[config.mk]
export PLATFORM = ihp-sg13g2
export DESIGN_NAME = pparch_koggstone_pipe_flat
export DESIGN_NICKNAME = d
export VERILOG_FILES = /design/src/rtl/pparch_koggstone_pipe_if.sv /design/src/rtl/pparch_koggstone_pipe.sv /design/src/flat_wrapper.sv
export SDC_FILE = /design/constraint.sdc
export NUM_CORES = 1
export LEC_CHECK = 0
export BUFFER_PORTS_ARGS = -buffer_cell sg13g2_buf_1
export CORE_ASPECT_RATIO = 0.6
export CORE_MARGIN = 22
export CORE_UTILIZATION = 54
export DETAILED_ROUTE_END_ITERATION = 10
export PLACE_DENSITY_LB_ADDON = 0.05
export SYNTH_ARGS = -nofsm -noshare
export SYNTH_HDL_FRONTEND = slang
export SYNTH_SLANG_ARGS = --single-unit
[constraint.sdc]
create_clock -name clk -period 1.9 [get_ports clk]
set_input_delay 0.19 -clock clk [delete_from_list [all_inputs] [get_ports clk]]
set_output_delay 0.19 -clock clk [all_outputs]
set_load 0.01 [all_outputs]
[src/rtl/pparch_koggstone_pipe_if.sv]
// Operand/result stream bundle for the pipelined Kogge-Stone adder.
// The master drives operands and out_ready; the slave (the adder) returns results.
interface pparch_koggstone_pipe_if #(
   parameter int WIDTH = 16
);
   logic             in_valid;
   logic             in_ready;
   logic [WIDTH-1:0] a;
   logic [WIDTH-1:0] b;
   logic             cin;
   logic             sub;
   logic             out_valid;
   logic             out_ready;
   logic [WIDTH-1:0] sum;
   logic             cout;
   logic             ovf;

   modport master (
      output in_valid, a, b, cin, sub, out_ready,
      input  in_ready, out_valid, sum, cout, ovf
   );

   modport slave (
      input  in_valid, a, b, cin, sub, out_ready,
      output in_ready, out_valid, sum, cout, ovf
   );
endinterface

[src/rtl/pparch_koggstone_pipe.sv]
// Pipelined Kogge-Stone adder/subtractor with valid/ready stream handshake.
// The carry-in is folded in as a generate at bit -1, so extended index j of the
// G/P vectors stands for original bit j-1 and every carry is a group generate
// reaching down to bit -1. PIPE_MASK selects which prefix levels are registered.
module pparch_koggstone_pipe #(
   parameter int         WIDTH     = 16,
   parameter logic [7:0] PIPE_MASK = 8'b0000_0000
) (
   input logic                   clk,
   input logic                   rst_n,
   pparch_koggstone_pipe_if.slave bus
);
   localparam int          LEVELS = $clog2(WIDTH);
   localparam int          N      = WIDTH + 1;
   localparam int          SPAN   = 1 << LEVELS;
   // For power-of-two widths the top group (WIDTH..-1) is one bit wider than the
   // tree covers, so the output stage adds one final grey cell below it.
   localparam int          TOP_LO = (WIDTH >= SPAN) ? WIDTH - SPAN : 0;
   localparam logic [31:0] MASK   = 32'(PIPE_MASK);

   // Single global stall: everything holds while a result waits downstream.
   logic advance;
   assign advance      = ~(bus.out_valid & ~bus.out_ready);
   assign bus.in_ready = advance;

   // Stage 0: operand pre-processing.
   logic [WIDTH-1:0] b_eff;
   logic             c0;
   assign b_eff = bus.sub ? ~bus.b : bus.b;
   assign c0    = bus.sub ? 1'b1 : bus.cin;

   logic             s0_valid;
   logic [N-1:0]     s0_g;
   logic [N-1:0]     s0_p;
   logic [WIDTH-1:0] s0_po;

   // Stage 0 valid bit: captures a beat exactly when one is accepted.
   always_ff @(posedge clk or negedge rst_n) begin
      if (!rst_n)       s0_valid <= 1'b0;
      else if (advance) s0_valid <= bus.in_valid;
   end

   // Stage 0 data: bit -1 carries c0 as a generate with a zero propagate.
   // NOTE: datapath registers have no reset; the valid bits alone qualify them.
   always_ff @(posedge clk) begin
      if (advance) begin
         s0_g  <= {bus.a & b_eff, c0};
         s0_p  <= {bus.a ^ b_eff, 1'b0};
         s0_po <= bus.a ^ b_eff;
      end
   end

   // Per-level combinational results and their (optionally used) registers.
   logic [N-1:0]     g_d  [LEVELS];
   logic [N-1:0]     p_d  [LEVELS];
   logic [WIDTH-1:0] po_d [LEVELS];
   logic             v_d  [LEVELS];
   logic [N-1:0]     g_q  [LEVELS];
   logic [N-1:0]     p_q  [LEVELS];
   logic [WIDTH-1:0] po_q [LEVELS];
   logic             v_q  [LEVELS];

   logic [N-1:0]     g_cur, p_cur, g_nxt, p_nxt;
   logic [WIDTH-1:0] po_cur;
   logic             v_cur;

   // Prefix tree walk; a masked level feeds the next level from its register.
   always_comb begin
      // NOTE: every variable gets a value before any branch, so no latch is inferred.
      g_cur  = s0_g;
      p_cur  = s0_p;
      po_cur = s0_po;
      v_cur  = s0_valid;
      g_nxt  = '0;
      p_nxt  = '0;
      for (int k = 0; k < LEVELS; k++) begin
         g_nxt = g_cur;
         p_nxt = p_cur;
         for (int j = 1 << k; j < N; j++) begin
            g_nxt[j] = g_cur[j] | (p_cur[j] & g_cur[j - (1 << k)]);
            // Black cell keeps the group propagate; a grey cell's group now
            // includes p[-1] = 0, so its propagate is zero and never read again.
            p_nxt[j] = (j >= (2 << k)) ? (p_cur[j] & p_cur[j - (1 << k)]) : 1'b0;
         end
         g_d[k]  = g_nxt;
         p_d[k]  = p_nxt;
         po_d[k] = po_cur;
         v_d[k]  = v_cur;
         if (MASK[k]) begin
            g_cur  = g_q[k];
            p_cur  = p_q[k];
            po_cur = po_q[k];
            v_cur  = v_q[k];
         end else begin
            g_cur  = g_nxt;
            p_cur  = p_nxt;
         end
      end
   end

   // Level valid bits; unmasked levels' registers are never read.
   always_ff @(posedge clk or negedge rst_n) begin
      if (!rst_n) begin
         for (int k = 0; k < LEVELS; k++) v_q[k] <= 1'b0;
      end else if (advance) begin
         for (int k = 0; k < LEVELS; k++) v_q[k] <= v_d[k];
      end
   end

   // Level datapath registers.
   always_ff @(posedge clk) begin
      if (advance) begin
         for (int k = 0; k < LEVELS; k++) begin
            g_q[k]  <= g_d[k];
            p_q[k]  <= p_d[k];
            po_q[k] <= po_d[k];
         end
      end
   end

   // Output stage: carries into bits 0..WIDTH-1 are g_cur[WIDTH-1:0].
   logic [WIDTH-1:0] sum_d;
   logic             cout_d;
   logic             ovf_d;
   assign sum_d  = po_cur ^ g_cur[WIDTH-1:0];
   assign cout_d = g_cur[WIDTH] | (p_cur[WIDTH] & g_cur[TOP_LO]);
   assign ovf_d  = g_cur[WIDTH-1] ^ cout_d;

   // Result register: cleared on reset, held while stalled.
   always_ff @(posedge clk or negedge rst_n) begin
      if (!rst_n) begin
         bus.out_valid <= 1'b0;
         bus.sum       <= '0;
         bus.cout      <= 1'b0;
         bus.ovf       <= 1'b0;
      end else if (advance) begin
         bus.out_valid <= v_cur;
         bus.sum       <= sum_d;
         bus.cout      <= cout_d;
         bus.ovf       <= ovf_d;
      end
   end
endmodule

[src/flat_wrapper.sv]
// flat-port wrapper written by rule: the top's interface ports become plain ports
module pparch_koggstone_pipe_flat 
#(
   parameter int         WIDTH     = 16,
   parameter logic [7:0] PIPE_MASK = 8'b0000_0000
)
  (clk, rst_n, bus_in_valid, bus_a, bus_b, bus_cin, bus_sub, bus_out_ready, bus_in_ready, bus_out_valid, bus_sum, bus_cout, bus_ovf);
  pparch_koggstone_pipe_if #(.WIDTH(WIDTH)) bus_i ();
  input logic clk;
  input logic rst_n;
  input wire logic [$bits(bus_i.in_valid)-1:0] bus_in_valid;
  input wire logic [$bits(bus_i.a)-1:0] bus_a;
  input wire logic [$bits(bus_i.b)-1:0] bus_b;
  input wire logic [$bits(bus_i.cin)-1:0] bus_cin;
  input wire logic [$bits(bus_i.sub)-1:0] bus_sub;
  input wire logic [$bits(bus_i.out_ready)-1:0] bus_out_ready;
  output wire logic [$bits(bus_i.in_ready)-1:0] bus_in_ready;
  output wire logic [$bits(bus_i.out_valid)-1:0] bus_out_valid;
  output wire logic [$bits(bus_i.sum)-1:0] bus_sum;
  output wire logic [$bits(bus_i.cout)-1:0] bus_cout;
  output wire logic [$bits(bus_i.ovf)-1:0] bus_ovf;
  assign bus_i.in_valid = bus_in_valid;
  assign bus_i.a = bus_a;
  assign bus_i.b = bus_b;
  assign bus_i.cin = bus_cin;
  assign bus_i.sub = bus_sub;
  assign bus_i.out_ready = bus_out_ready;
  assign bus_in_ready = bus_i.in_ready;
  assign bus_out_valid = bus_i.out_valid;
  assign bus_sum = bus_i.sum;
  assign bus_cout = bus_i.cout;
  assign bus_ovf = bus_i.ovf;
  pparch_koggstone_pipe #(.WIDTH(WIDTH), .PIPE_MASK(PIPE_MASK)) u_core (.clk(clk), .rst_n(rst_n), .bus(bus_i));
endmodule
# Yosys cells after proc, flatten, opt, wreduce, memory -nomap -nowiden
# Cells that the tools add are included.
# Widths: inputs -> output; s select.
# totals
regBits	53
output_inout_bits	20
# classes
n_mux	1
n_bitwise	154
# ops
op	n
$and 1x1->1	93
$or 1x1->1	54
$xor 16x16->16	2
$and 16x16->16	1
$mux 16	1
$not 16->16	1
$not 1->1	2
$xor 1x1->1	1

# Logic depth before layout (Yosys ltp)
# Gate-level depths: netlist of run 1.
# logic_depth
ltp_word	10
depth_mapped	7
mapped_depth_nobuf	6

# Worst setup path before layout of run 1
# No wires, ideal clock.
# synth_path
kind	flip-flop to flip-flop
start	register u_core.s0_g[0]
end	register u_core.bus.sum[15] (netlist name)
setup_time_ps	127
arrival_ps	1202
t_required_ps	1773
setup_slack_ps	572
path_stages_with_launch	8
path_cell_list	dfrbpq_1 a21o_1 a221oi_1 a221oi_1 buf_4 or4_1 and4_1 nor3_2
# synth_between
elab_chain_len	9
# synth_rtl
element	line_no	text
from (decl)	pparch_koggstone_pipe.sv:33	logic [N-1:0] s0_g;
from (signal assigned)	pparch_koggstone_pipe.sv:47	s0_g <= {bus.a & b_eff, c0};
$and 1x1->1	pparch_koggstone_pipe.sv:80	g_nxt[j] = g_cur[j] | (p_cur[j] & g_cur[j - (1 << k)]);
$or 1x1->1	pparch_koggstone_pipe.sv:80	
$and 1x1->1	pparch_koggstone_pipe.sv:80	
$or 1x1->1	pparch_koggstone_pipe.sv:80	
$and 1x1->1	pparch_koggstone_pipe.sv:80	
$or 1x1->1	pparch_koggstone_pipe.sv:80	
$and 1x1->1	pparch_koggstone_pipe.sv:80	
$or 1x1->1	pparch_koggstone_pipe.sv:80	
$xor 16x16->16	pparch_koggstone_pipe.sv:125	assign sum_d = po_cur ^ g_cur[WIDTH-1:0];
# No other way between the ends.
# A chain may end at the register's enable or synchronous reset.

# Worst setup path in the final report of run 1
# layout_path
start	register u_core.s0_g[0]
end	register u_core.bus.sum[14] (netlist name)
# layout_between
elab_chain_len	7
# layout_rtl
element	line_no
$and 1x1->1	pparch_koggstone_pipe.sv:80
$or 1x1->1	pparch_koggstone_pipe.sv:80
$and 1x1->1	pparch_koggstone_pipe.sv:80
$or 1x1->1	pparch_koggstone_pipe.sv:80
$and 1x1->1	pparch_koggstone_pipe.sv:80
$or 1x1->1	pparch_koggstone_pipe.sv:80
$xor 16x16->16	pparch_koggstone_pipe.sv:125
# No other way between the ends.

==> qor.txt, run 1 <==
status - finished clean
Clock Path Buffers - 2
Slew @ Worst Pin - 0.3726 ns
drt wl/cell - 21.96 um
Synth top cells by count - dfrbpq_1 (53), o21ai_1 (36), nor2_1 (29)
number of max-cap violations - 0
Rows - 19
syn avg cell area - 16.68 sq um
Well Taps - 0
Num Clock Sinks - 53
top-level I/O count - 58
number of fill cells - 475
Clock Skew - 0.01003 ns
Hold Path Class - input pin to flop
fraction of layout cells with a size suffix above 1 - 2.439%
synth warn - 1
Setup crit end kind - flop
Die Footprint - 19900 sq um
post-route ant nets - 0
Worst-path clk slew - 0.06 ns
total count of hold-check failures in the final report - 0
synth top area cells - dfrbpq_1 (52%), xnor2_1 (7.0%), o21ai_1 (6.6%), xor2_1 (6.1%), a21oi_1 (5.1%)
Die H - 118.4 um
FMAX - 668.5 MHz
Hold Buf Count CTS - 0
#FFs+latches synth - 53
most used cell, CP - a221oi_1
pins over their fanout limit - 0
CP Class - flop to flop
Worst-Skew Late Latency - 0.24 ns
setup repair after global routing missed its margin - false
Via density - 5.329
largest area contributor in the netlist - dfrbpq_1
CTS buffer count - 9
Initial DRT Pass Iterations - 4
startpoint types - flop
share of the synthesized area in the top cell type - 52.08%
Max-slew headroom - 85.14%
CTS H-tree depth - 3
Worst EP required - 2.03 ns
sequential fraction of the synthesis area - 52.08%
CTS-repair resized insts - 0
Die X-Extent - 168.1 um
initial antenna violation count - 0
most frequent cell after synthesis - dfrbpq_1
dpl hpwl - 7483 um
CP max stage delay - 0.25 ns
setup violators final - 0
CTS root buf - buf_4
setup tns final - 0 ns
synth-to-layout area growth - 17.21%
crit path time final - 1.496 ns
critical path, cell by cell - a21o_1 > a221oi_1 > a221oi_1 > buf_1 > a221oi_1 > xor2_1 > o21ai_1
PwrDens - 515.0 nW/um^2
Worst Path Max Fanout - 5
worst hold margin - 0.1296 ns
Leakage - 211.4 nW
CTS tree - built
ANT cells - 0
register area - 2596 sq um
final wirelength - 9003 um
maximum vdd drop - 5.973 mV
Initial Util - 56.06%
design area - 5844 sq um
post-route clock period utilization - 78.73%
Worst path slowest cell - a221oi_1
Power, Total - 0.003010 W
Core Footprint - 8894 sq um
Placer Congestion - 0.5086
Final nets - 447
Mapped Cells - 299
Top FF cell, synth - dfrbpq_1
total gr overflow - 0
Multi-input gate area - 2148 sq um
first-pass GRT wire length - 14380 um
CP arrival - 1.62 ns
Netlist cell types - 26
Via Count - 2185
post-CTS setup buffers - 0
placed cell area - 5697 sq um
number of global-route vias before repair - 2338
Buffers on Ports - 57
Initial DRC Count - 88
DRC viols - 0
mapped cell area - 4986 sq um
largest net degree at the start of global routing - 9
fin. max-slew vios - 0
GR Util All Layers - 6.466%
[cell type report]
type	count	share of cell area [%]
flip-flops and latches	53	44.43
inverters	23	2.142
tie cells	33	4.098
multi-input cells	208	36.76
clock inverters	3	0.2794
clock buffers	9	2.235
repair buffers	81	10.06
[registers in the layout, indices dropped and copies added (netlist names)]
register	cells
u_core.bus.ovf	1
u_core.bus.cout	1
u_core.bus.sum	16
u_core.s0_g	17
u_core.bus.out_valid	1
u_core.s0_valid	1
u_core.po_cur	16
[cells by family after synthesis]
kind of cell / count (synthesis) / synth area share (%)
other: 1 / 0.1456
AND/OR/NAND/NOR: 85 / 14.59
XOR/XNOR: 45 / 13.10
AO/OA/AOI/OAI: 76 / 14.66
flip-flops: 53 / 52.08
multiplexers: 2 / 0.7278
buffers and inverters: 37 / 4.694
[power breakdown]
part	internal, W	switching [W]
logic	0.000273	0.000356
registers	0.00184	0.000121
clock network	0.000179	0.000236
total	0.00230	0.000713
[stage by stage]
stage               utilization, %  cells  setup WS [ns]
CTS                          65.71    410         0.4016
finish                       65.71    410         0.4041
global route                 65.71    410         0.2789
detailed placement           64.06    398         0.4154
floorplan                        -    331         0.5717
global placement             64.06    398         0.5025
[per-layer routing]
| layer | vias to the layer above | wire length, um | share of wire, % | track usage, % |
|---|---|---|---|---|
| Metal5 | - | 0 | 0 | 0 |
| Metal1 | 1234 | - | - | - |
| Metal2 | 938 | 4259 | 47 | 14.35 |
| Metal4 | 0 | 99 | 1.1 | 0 |
| Metal3 | 13 | 4645 | 52 | 11.78 |
[layout by cell type, fill, tap and decap left out, types with 15 or more instances in the layout]
master     n
xnor2_1   24
o21ai_1   36
dfrbpq_1  53
nand2_1   15
inv_1     26
nand3_1   21
tiehi     33
buf_1     81
a21oi_1   28
xor2_1    21
nor2_1    29
[critical path, delay by kind of cell, from the launching register on]
| family | cells | cell delay, ns |
|---|---|---|
| AOI/OAI and AO/OA | 5 | 0.87 |
| buffers and inverters | 1 | 0.16 |
| DFF | 1 | 0.21 |
| xor gates and xnor gates | 1 | 0.14 |
[worst paths after layout]
check	cells past startpoint	to	start	slack, ns
setup reg to reg	7	u_core.bus.sum[14]$_DFFE_PN0N_	u_core.s0_g[0]$_SDFFCE_PP1N_	0.40
hold / removal	3	u_core.s0_g[11]$_DFFE_PN_	bus_a[10]	0.13
max in group asynchronous	2	u_core.bus.sum[0]$_DFFE_PN0N_	rst_n	1.29
setup / recovery	7	u_core.bus.sum[14]$_DFFE_PN0N_	u_core.s0_g[0]$_SDFFCE_PP1N_	0.40
min in group asynchronous	1	u_core.bus.sum[12]$_DFFE_PN0N_	rst_n	0.32
hold reg to reg	2	u_core.bus.sum[0]$_DFFE_PN0N_	u_core.bus.sum[0]$_DFFE_PN0N_	0.28
(Power assumes the default switching activity.)
==> run 2, diff against run 1 <==
Settings changed: CORE_UTILIZATION 54 to 50.
Clock period 1.9 ns to 1.25 ns, I/O delays scaled along.
==> run 2 against run 1 <==
The flow now finishes with violations (negative setup slack). Largest power group unchanged. Cell area rose by 4.5%. Sequential share of layout area fell by 1.8 points. Critical path type unchanged. Worst hold slack got worse by 0.079 ns. Non-clock buffer count rose by 24.
==> qor.txt, run 2 (synthesized netlist as in run 1, its figures left out) <==
status - finished, violations left (was finished clean)
failing checks - negative setup slack
CP arrival - 1.46 ns (was 1.62 ns)
sw power - 0.001124 W (was 0.0007132 W)
number of fill cells - 544 (was 475)
total gr overflow - 0 (unchanged)
Slew @ Worst Pin - 0.2461 ns (was 0.3726 ns)
number of flip-flops under the largest register name - 17 (unchanged)
initial antenna violation count - 0 (unchanged)
Hold Path Depth - 3 (unchanged)
ANT cells - 0 (unchanged)
Net Sw Frac - 23.84% (was 23.70%)
synth-to-layout area growth - 22.45% (was 17.21%)
largest net degree at the start of global routing - 9 (unchanged)
drt wl/cell - 20.79 um (was 21.96 um)
Worst Path Max Fanout - 3 (was 5)
Internal Pwr Total - 0.003589 W (was 0.002296 W)
placed cell area - 5900 sq um (was 5697 sq um)
Hold Buf Count CTS - 0 (unchanged)
dpl hpwl - 7364 um (was 7483 um)
number of global-route vias before repair - 2435 (was 2338)
design area - 6105 sq um (was 5844 sq um)
Clock Path Buffers - 2 (unchanged)
Max-slew headroom - 90.19% (was 85.14%)
Multi-input gate area - 2152 sq um (was 2148 sq um)
FMAX - 755.7 MHz (was 668.5 MHz)
number of max-cap violations - 0 (unchanged)
Initial Util - 51.27% (was 56.06%)
Via density - 5.164 (was 5.329)
Final nets - 471 (was 447)
setup repair after global routing missed its margin - true (was false)
post-route clock period utilization - 105.9% (was 78.73%)
most common cell after layout, fill and taps aside - buf_1 (unchanged)
Initial DRC Count - 60 (was 88)
PwrDens - 771.9 nW/um^2 (was 515.0 nW/um^2)
Clock Skew - 0.008954 ns (was 0.01003 ns)
crit path time final - 1.323 ns (was 1.496 ns)
Via Count - 2262 (was 2185)
Final WS setup - -0.07324 ns (was 0.4041 ns)
CTS H-tree depth - 3 (unchanged)
final wirelength - 9106 um (was 9003 um)
Initial DRT Pass Iterations - 5 (was 4)
CP Class - flop to flop (unchanged)
Placer Congestion - 0.4966 (was 0.5086)
Num Clock Sinks - 53 (unchanged)
reg2reg end - u_core.bus.sum[14]$_DFFE_PN0N_ (unchanged)
Metal4 routed WL - 36 um (was 99 um)
pins over their fanout limit - 0 (unchanged)
R2R Path Start - u_core.po_cur[0]$_DFFE_PN_ (was u_core.s0_g[0]$_SDFFCE_PP1N_)
worst r2r path cells - 7 (unchanged)
Clock power frac - 14.7% (was 13.8%)
Reg power frac - 62.8% (was 65.3%)
fin. max-slew vios - 0 (unchanged)
Well Taps - 0 (unchanged)
min-delay src - bus_a[10] (unchanged)
post-route ant nets - 0 (unchanged)
CTS root buf - buf_4 (unchanged)
Worst EP required - 1.38 ns (was 2.03 ns)
register area - 2600 sq um (was 2596 sq um)
Rows - 20 (was 19)
fraction of layout cells with a size suffix above 1 - 5.023% (was 2.439%)
top-level I/O count - 58 (unchanged)
Die X-Extent - 172.9 um (was 168.1 um)
wl on Metal2 - 4342 um (was 4259 um)
uppermost routed layer - Metal4 (unchanged)
Leakage - 249.7 nW (was 211.4 nW)
CTS buffer count - 9 (unchanged)
Gate power share - 22.5% (was 20.9%)
CTS tree - built (unchanged)
GR Util All Layers - 6.274% (was 6.466%)
DRC viols - 0 (unchanged)
Core Footprint - 9725 sq um (was 8894 sq um)
first-pass GRT wire length - 14520 um (was 14380 um)
most frequent cells in the layout - buf_1 (101), dfrbpq_1 (51), o21ai_1 (36) (was buf_1 (81), dfrbpq_1 (53), o21ai_1 (36))
Buffers on Ports - 57 (unchanged)
Power, Total - 0.004713 W (was 0.003010 W)
maximum vdd drop - 9.302 mV (was 5.973 mV)
Die Footprint - 20980 sq um (was 19900 sq um)
Largest Register - u_core.s0_g (unchanged)
Hold Path Class - input pin to flop (unchanged)
Die H - 121.4 um (was 118.4 um)
total count of hold-check failures in the final report - 0 (unchanged)
setup violators final - 4 (was 0)
Worst-path clk slew - 0.05 ns (was 0.06 ns)
Worst Hold End - u_core.s0_g[11]$_DFFE_PN_ (unchanged)
Setup crit end kind - flop (unchanged)
Metal3 WL post-DR - 4727 um (was 4645 um)
Worst-Skew Late Latency - 0.25 ns (was 0.24 ns)
Worst R2R Setup Slack - -0.07 ns (was 0.40 ns)
startpoint types - flop (unchanged)
## run 2: cell types whose count changed in the layout (fill, tap and decap cells not counted)
cell      previous run  this run
inv_2                0         1
nor2b_1              1         0
nor2b_2              0         1
dfrbpq_2             0         2
inv_1               26        25
buf_1               81       101
buf_2                0         5
buf_4                9        10
dfrbpq_1            53        51
buf_8                0         2
## run 2: cell type report
cell class	count	share of cell area, %
flip-flops and latches	53	42.59
tie cells	33	3.923
clock inverters	3	0.2675
clock buffers	13	2.615
repair buffers	105	13.28
multi-input cells	208	35.25
inverters	23	2.080
## run 2: per-layer routing
| metal | vias up | GRT usage [%] |
|---|---|---|
| Metal5 | - | 0 |
| Metal1 | 1285 | - |
| Metal4 | 0 | 0 |
| Metal3 | 12 | 11.48 |
| Metal2 | 965 | 13.91 |
## run 2: worst max-delay path by stage
stage | startpoint | endpoint | slack [ns] | cells past startpoint
floorplan | u_core.po_cur[0]$_DFFE_PN_ | u_core.bus.sum[15]$_DFFE_PN0N_ | -0.03 | 7
global placement | u_core.po_cur[2]$_DFFE_PN_ | u_core.bus.sum[12]$_DFFE_PN0N_ | 0.03 | 7
detailed placement | u_core.po_cur[2]$_DFFE_PN_ | u_core.bus.sum[13]$_DFFE_PN0N_ | -0.04 | 7
CTS | u_core.po_cur[3]$_DFFE_PN_ | u_core.bus.sum[10]$_DFFE_PN0N_ | -0.04 | 7
global route | u_core.s0_g[0]$_SDFFCE_PP1N_ | u_core.bus.sum[14]$_DFFE_PN0N_ | -0.20 | 7
finish | u_core.po_cur[0]$_DFFE_PN_ | u_core.bus.sum[14]$_DFFE_PN0N_ | -0.07 | 7
## run 2: what timing repair did
action,in CTS,in global routing
pin swaps,6,5
endpoints found under the setup margin,9,13
setup buffers,2,1
gates resized for setup,1,2
## run 2: metrics by stage
stage	cells	utilization (%)	worst slack, ns	setup TNS [ns]	hold WS [ns]
floorplan	331	-	-0.02897	-0.06494	0.2220
global placement	418	60.60	0.02976	0	0.2743
detailed placement	419	60.67	-0.03707	-0.1630	0.2755
CTS	437	62.65	-0.03972	-0.2146	0.04430
global route	438	62.78	-0.2027	-1.296	0.03361
finish	438	62.78	-0.07324	-0.09381	0.05029
## run 2: power groups by stage
stage	combinational [W]	clock (W)	sequential, W
after CTS	0.00107	0.000713	0.00297
after floorplan	0.000590	0	0.00302
after detailed placement	0.00106	0	0.00299
final	0.00106	0.000695	0.00296
after global placement	0.00104	0	0.00299
after global routing	0.00120	0.000773	0.00300
## run 2: worst max-delay path: stages, from the launching register on
cell and delay, ns:
dfrbpq_2 0.19, a21o_1 0.12, a221oi_1 0.18, a221oi_1 0.17, buf_1 0.10, a221oi_1 0.18
xor2_1 0.19, o21ai_1 0.07
==> run 3, diff against run 2 <==
Settings changed: CORE_ASPECT_RATIO 0.6 to 0.75, PLACE_DENSITY from default to 0.75, PLACE_DENSITY_LB_ADDON 0.05 to default.
==> run 3 against run 2 <==
The flow still finishes with violations (negative setup slack). Cell area shrank 0.30%. Count of clock-buffer cells in the layout is the same. Cell count decreased by 1.8%. Routed wire length grew 1.4%. First-iteration DRC count increased by 78%. Fmax grew 1.6%. Sequential share of layout area rose by 0.22 points. Critical endpoint is now u_core.bus.sum[9]$_DFFE_PN0N_.
==> qor.txt, run 3 (synthesized netlist as in run 1, its figures left out) <==
status - finished, violations left (unchanged)
failing checks - negative setup slack (unchanged)
reg2reg end - u_core.bus.sum[9]$_DFFE_PN0N_ (was u_core.bus.sum[14]$_DFFE_PN0N_)
Worst Path Max Fanout - 7 (was 3)
setup violators final - 4 (unchanged)
startpoint types - flop (unchanged)
Slew @ Worst Pin - 0.2486 ns (was 0.2461 ns)
Core Footprint - 9580 sq um (was 9725 sq um)
CTS buffer count - 9 (unchanged)
Worst R2R Setup Slack - -0.05 ns (was -0.07 ns)
total count of hold-check failures in the final report - 0 (unchanged)
Final nets - 463 (was 471)
final wirelength - 9230 um (was 9106 um)
Clock Skew - 0.01002 ns (was 0.008954 ns)
first-pass GRT wire length - 14940 um (was 14520 um)
critical path, cell by cell - and3_1 > a221oi_1 > a221oi_1 > buf_4 > buf_1 > a21oi_2 > xor2_1 > o21ai_1 (was a21o_1 > a221oi_1 > a221oi_1 > buf_1 > a221oi_1 > xor2_1 > o21ai_1)
synth-to-layout area growth - 22.09% (was 22.45%)
Well Taps - 0 (unchanged)
Hold Path Depth - 3 (unchanged)
dpl hpwl - 7453 um (was 7364 um)
largest net degree at the start of global routing - 9 (unchanged)
final core occ - 63.54% (was 62.78%)
Max-slew headroom - 90.09% (was 90.19%)
Num Clock Sinks - 53 (unchanged)
Buffers on Ports - 57 (unchanged)
Worst-path clk slew - 0.06 ns (was 0.05 ns)
post-route clock period utilization - 104.2% (was 105.9%)
Via density - 5.416 (was 5.164)
most common cell after layout, fill and taps aside - buf_1 (unchanged)
most frequent cells in the layout - buf_1 (89), dfrbpq_1 (48), o21ai_1 (36) (was buf_1 (101), dfrbpq_1 (51), o21ai_1 (36))
Die H - 130.5 um (was 121.4 um)
placed cell area - 5835 sq um (was 5900 sq um)
most used cell, CP - a221oi_1 (unchanged)
CP max stage delay - 0.21 ns (was 0.19 ns)
initial antenna violation count - 0 (unchanged)
Initial Util - 52.05% (was 51.27%)
CTS tree - built (unchanged)
maximum vdd drop - 11.48 mV (was 9.302 mV)
Hold Path Class - input pin to flop (unchanged)
ANT cells - 0 (unchanged)
min-delay src - bus_a[11] (was bus_a[10])
Die X-Extent - 159.3 um (was 172.9 um)
top-level I/O count - 58 (unchanged)
crit path time final - 1.303 ns (was 1.323 ns)
Placer Congestion - 0.5235 (was 0.4966)
number of flip-flops under the largest register name - 17 (unchanged)
GR Util All Layers - 6.257% (was 6.274%)
fraction of layout cells with a size suffix above 1 - 6.744% (was 5.023%)
Rows - 22 (was 20)
CTS H-tree depth - 3 (unchanged)
Final WS setup - -0.05294 ns (was -0.07324 ns)
Die Footprint - 20790 sq um (was 20980 sq um)
Largest Register - u_core.s0_g (unchanged)
Power, Total - 0.004744 W (was 0.004713 W)
CP arrival - 1.41 ns (was 1.46 ns)
Worst EP required - 1.36 ns (was 1.38 ns)
Worst path slowest cell - a221oi_1 (was dfrbpq_2)
Hold Buf Count CTS - 0 (unchanged)
PwrDens - 779.3 nW/um^2 (was 771.9 nW/um^2)
total gr overflow - 0 (unchanged)
Setup crit end kind - flop (unchanged)
worst r2r path cells - 8 (was 7)
design area - 6087 sq um (was 6105 sq um)
Worst-Skew Late Latency - 0.24 ns (was 0.25 ns)
number of max-cap violations - 0 (unchanged)
Clock Path Buffers - 2 (unchanged)
CP Class - flop to flop (unchanged)
CTS root buf - buf_4 (unchanged)
number of global-route vias before repair - 2481 (was 2435)
DRC viols - 0 (unchanged)
fin. max-slew vios - 0 (unchanged)
drt wl/cell - 21.47 um (was 20.79 um)
Via Count - 2329 (was 2262)
post-route ant nets - 0 (unchanged)
setup tns final - -0.1638 ns (was -0.09381 ns)
CP delay by family, top - compound AO/OA/AOI/OAI gates (unchanged)
Leakage - 249.3 nW (was 249.7 nW)
CP bufs+invs - 2 (was 1)
R2R Path Start - u_core.po_cur[2]$_DFFE_PN_ (was u_core.po_cur[0]$_DFFE_PN_)
Initial DRT Pass Iterations - 4 (was 5)
Initial DRC Count - 107 (was 60)
setup repair after global routing missed its margin - true (unchanged)
Worst Hold End - u_core.s0_g[12]$_DFFE_PN_ (was u_core.s0_g[11]$_DFFE_PN_)
FMAX - 767.5 MHz (was 755.7 MHz)
pins over their fanout limit - 0 (unchanged)
==> run 3: changes by cell type in the layout (fill, tap and decap cells not counted), moves of 2 or more <==
cell / delta
buf_4: +2
dfrbpq_1: -3
dfrbpq_2: +3
buf_1: -12
==> run 3: timing repair <==
action / CTS / global route
gates resized for setup: 2 / 6
pin swaps: 3 / 12
setup endpoints to repair: 7 / 13
setup buffers: 2 / 5
==> run 3: area by class of cell <==
class                   instances  area [sq um]
repair buffers                 97         785.6
fillers                       496          3493
multi-input cells             208          2154
clock buffers                  13         159.7
flip-flops and latches         53          2605
tie cells                      33         239.5
clock inverters                 3         16.33
inverters                      23         127.0
==> run 3: worst max path at each step <==
stage	startpoint	end	slack, ns	cells past startpoint
CTS	u_core.po_cur[0]$_DFFE_PN_	u_core.bus.sum[15]$_DFFE_PN0N_	-0.05	7
floorplan	u_core.po_cur[0]$_DFFE_PN_	u_core.bus.sum[15]$_DFFE_PN0N_	-0.03	7
global route	u_core.po_cur[3]$_DFFE_PN_	u_core.bus.sum[9]$_DFFE_PN0N_	-0.11	8
detailed placement	u_core.po_cur[0]$_DFFE_PN_	u_core.bus.sum[15]$_DFFE_PN0N_	-0.05	7
finish	u_core.po_cur[2]$_DFFE_PN_	u_core.bus.sum[9]$_DFFE_PN0N_	-0.05	8
global placement	u_core.po_cur[0]$_DFFE_PN_	u_core.bus.sum[15]$_DFFE_PN0N_	0.02	7
==> run 3: where the power goes <==
group	switching [W]	internal, W
Sequential	0.000176	0.00281
Combinational	0.000588	0.000489
Clock	0.000374	0.000309
Total	0.00114	0.00361
==> run 3: worst register-to-register path, delay by kind of cell (launching register included) <==
kind	cells	stage delay, ns
AOI/OAI and AO/OA	4	0.48
buffers and inverters	2	0.26
DFF	1	0.20
and+or+nand+nor	1	0.12
xor gates and xnor gates	1	0.11
==> run 3: per-stage QoR <==
stage / std cells / hold slack (ns) / setup slack [ns]
2_1_floorplan: 331 / 0.2220 / -0.02897
3_3_place_gp: 408 / 0.2720 / 0.01870
3_5_place_dp: 408 / 0.2747 / -0.04828
4_1_cts: 426 / 0.05170 / -0.04527
5_1_grt: 430 / 0.03425 / -0.1054
6_report: 430 / 0.05899 / -0.05294
==> run 3: metal layers <==
metal / routed length (um) / track usage [%] / vias to the layer above
Metal1: - / - / 1275
Metal4: 120 / 0 / 0
Metal3: 4470 / 10.87 / 36
Metal5: 0 / 0 / -
Metal2: 4638 / 14.56 / 1018
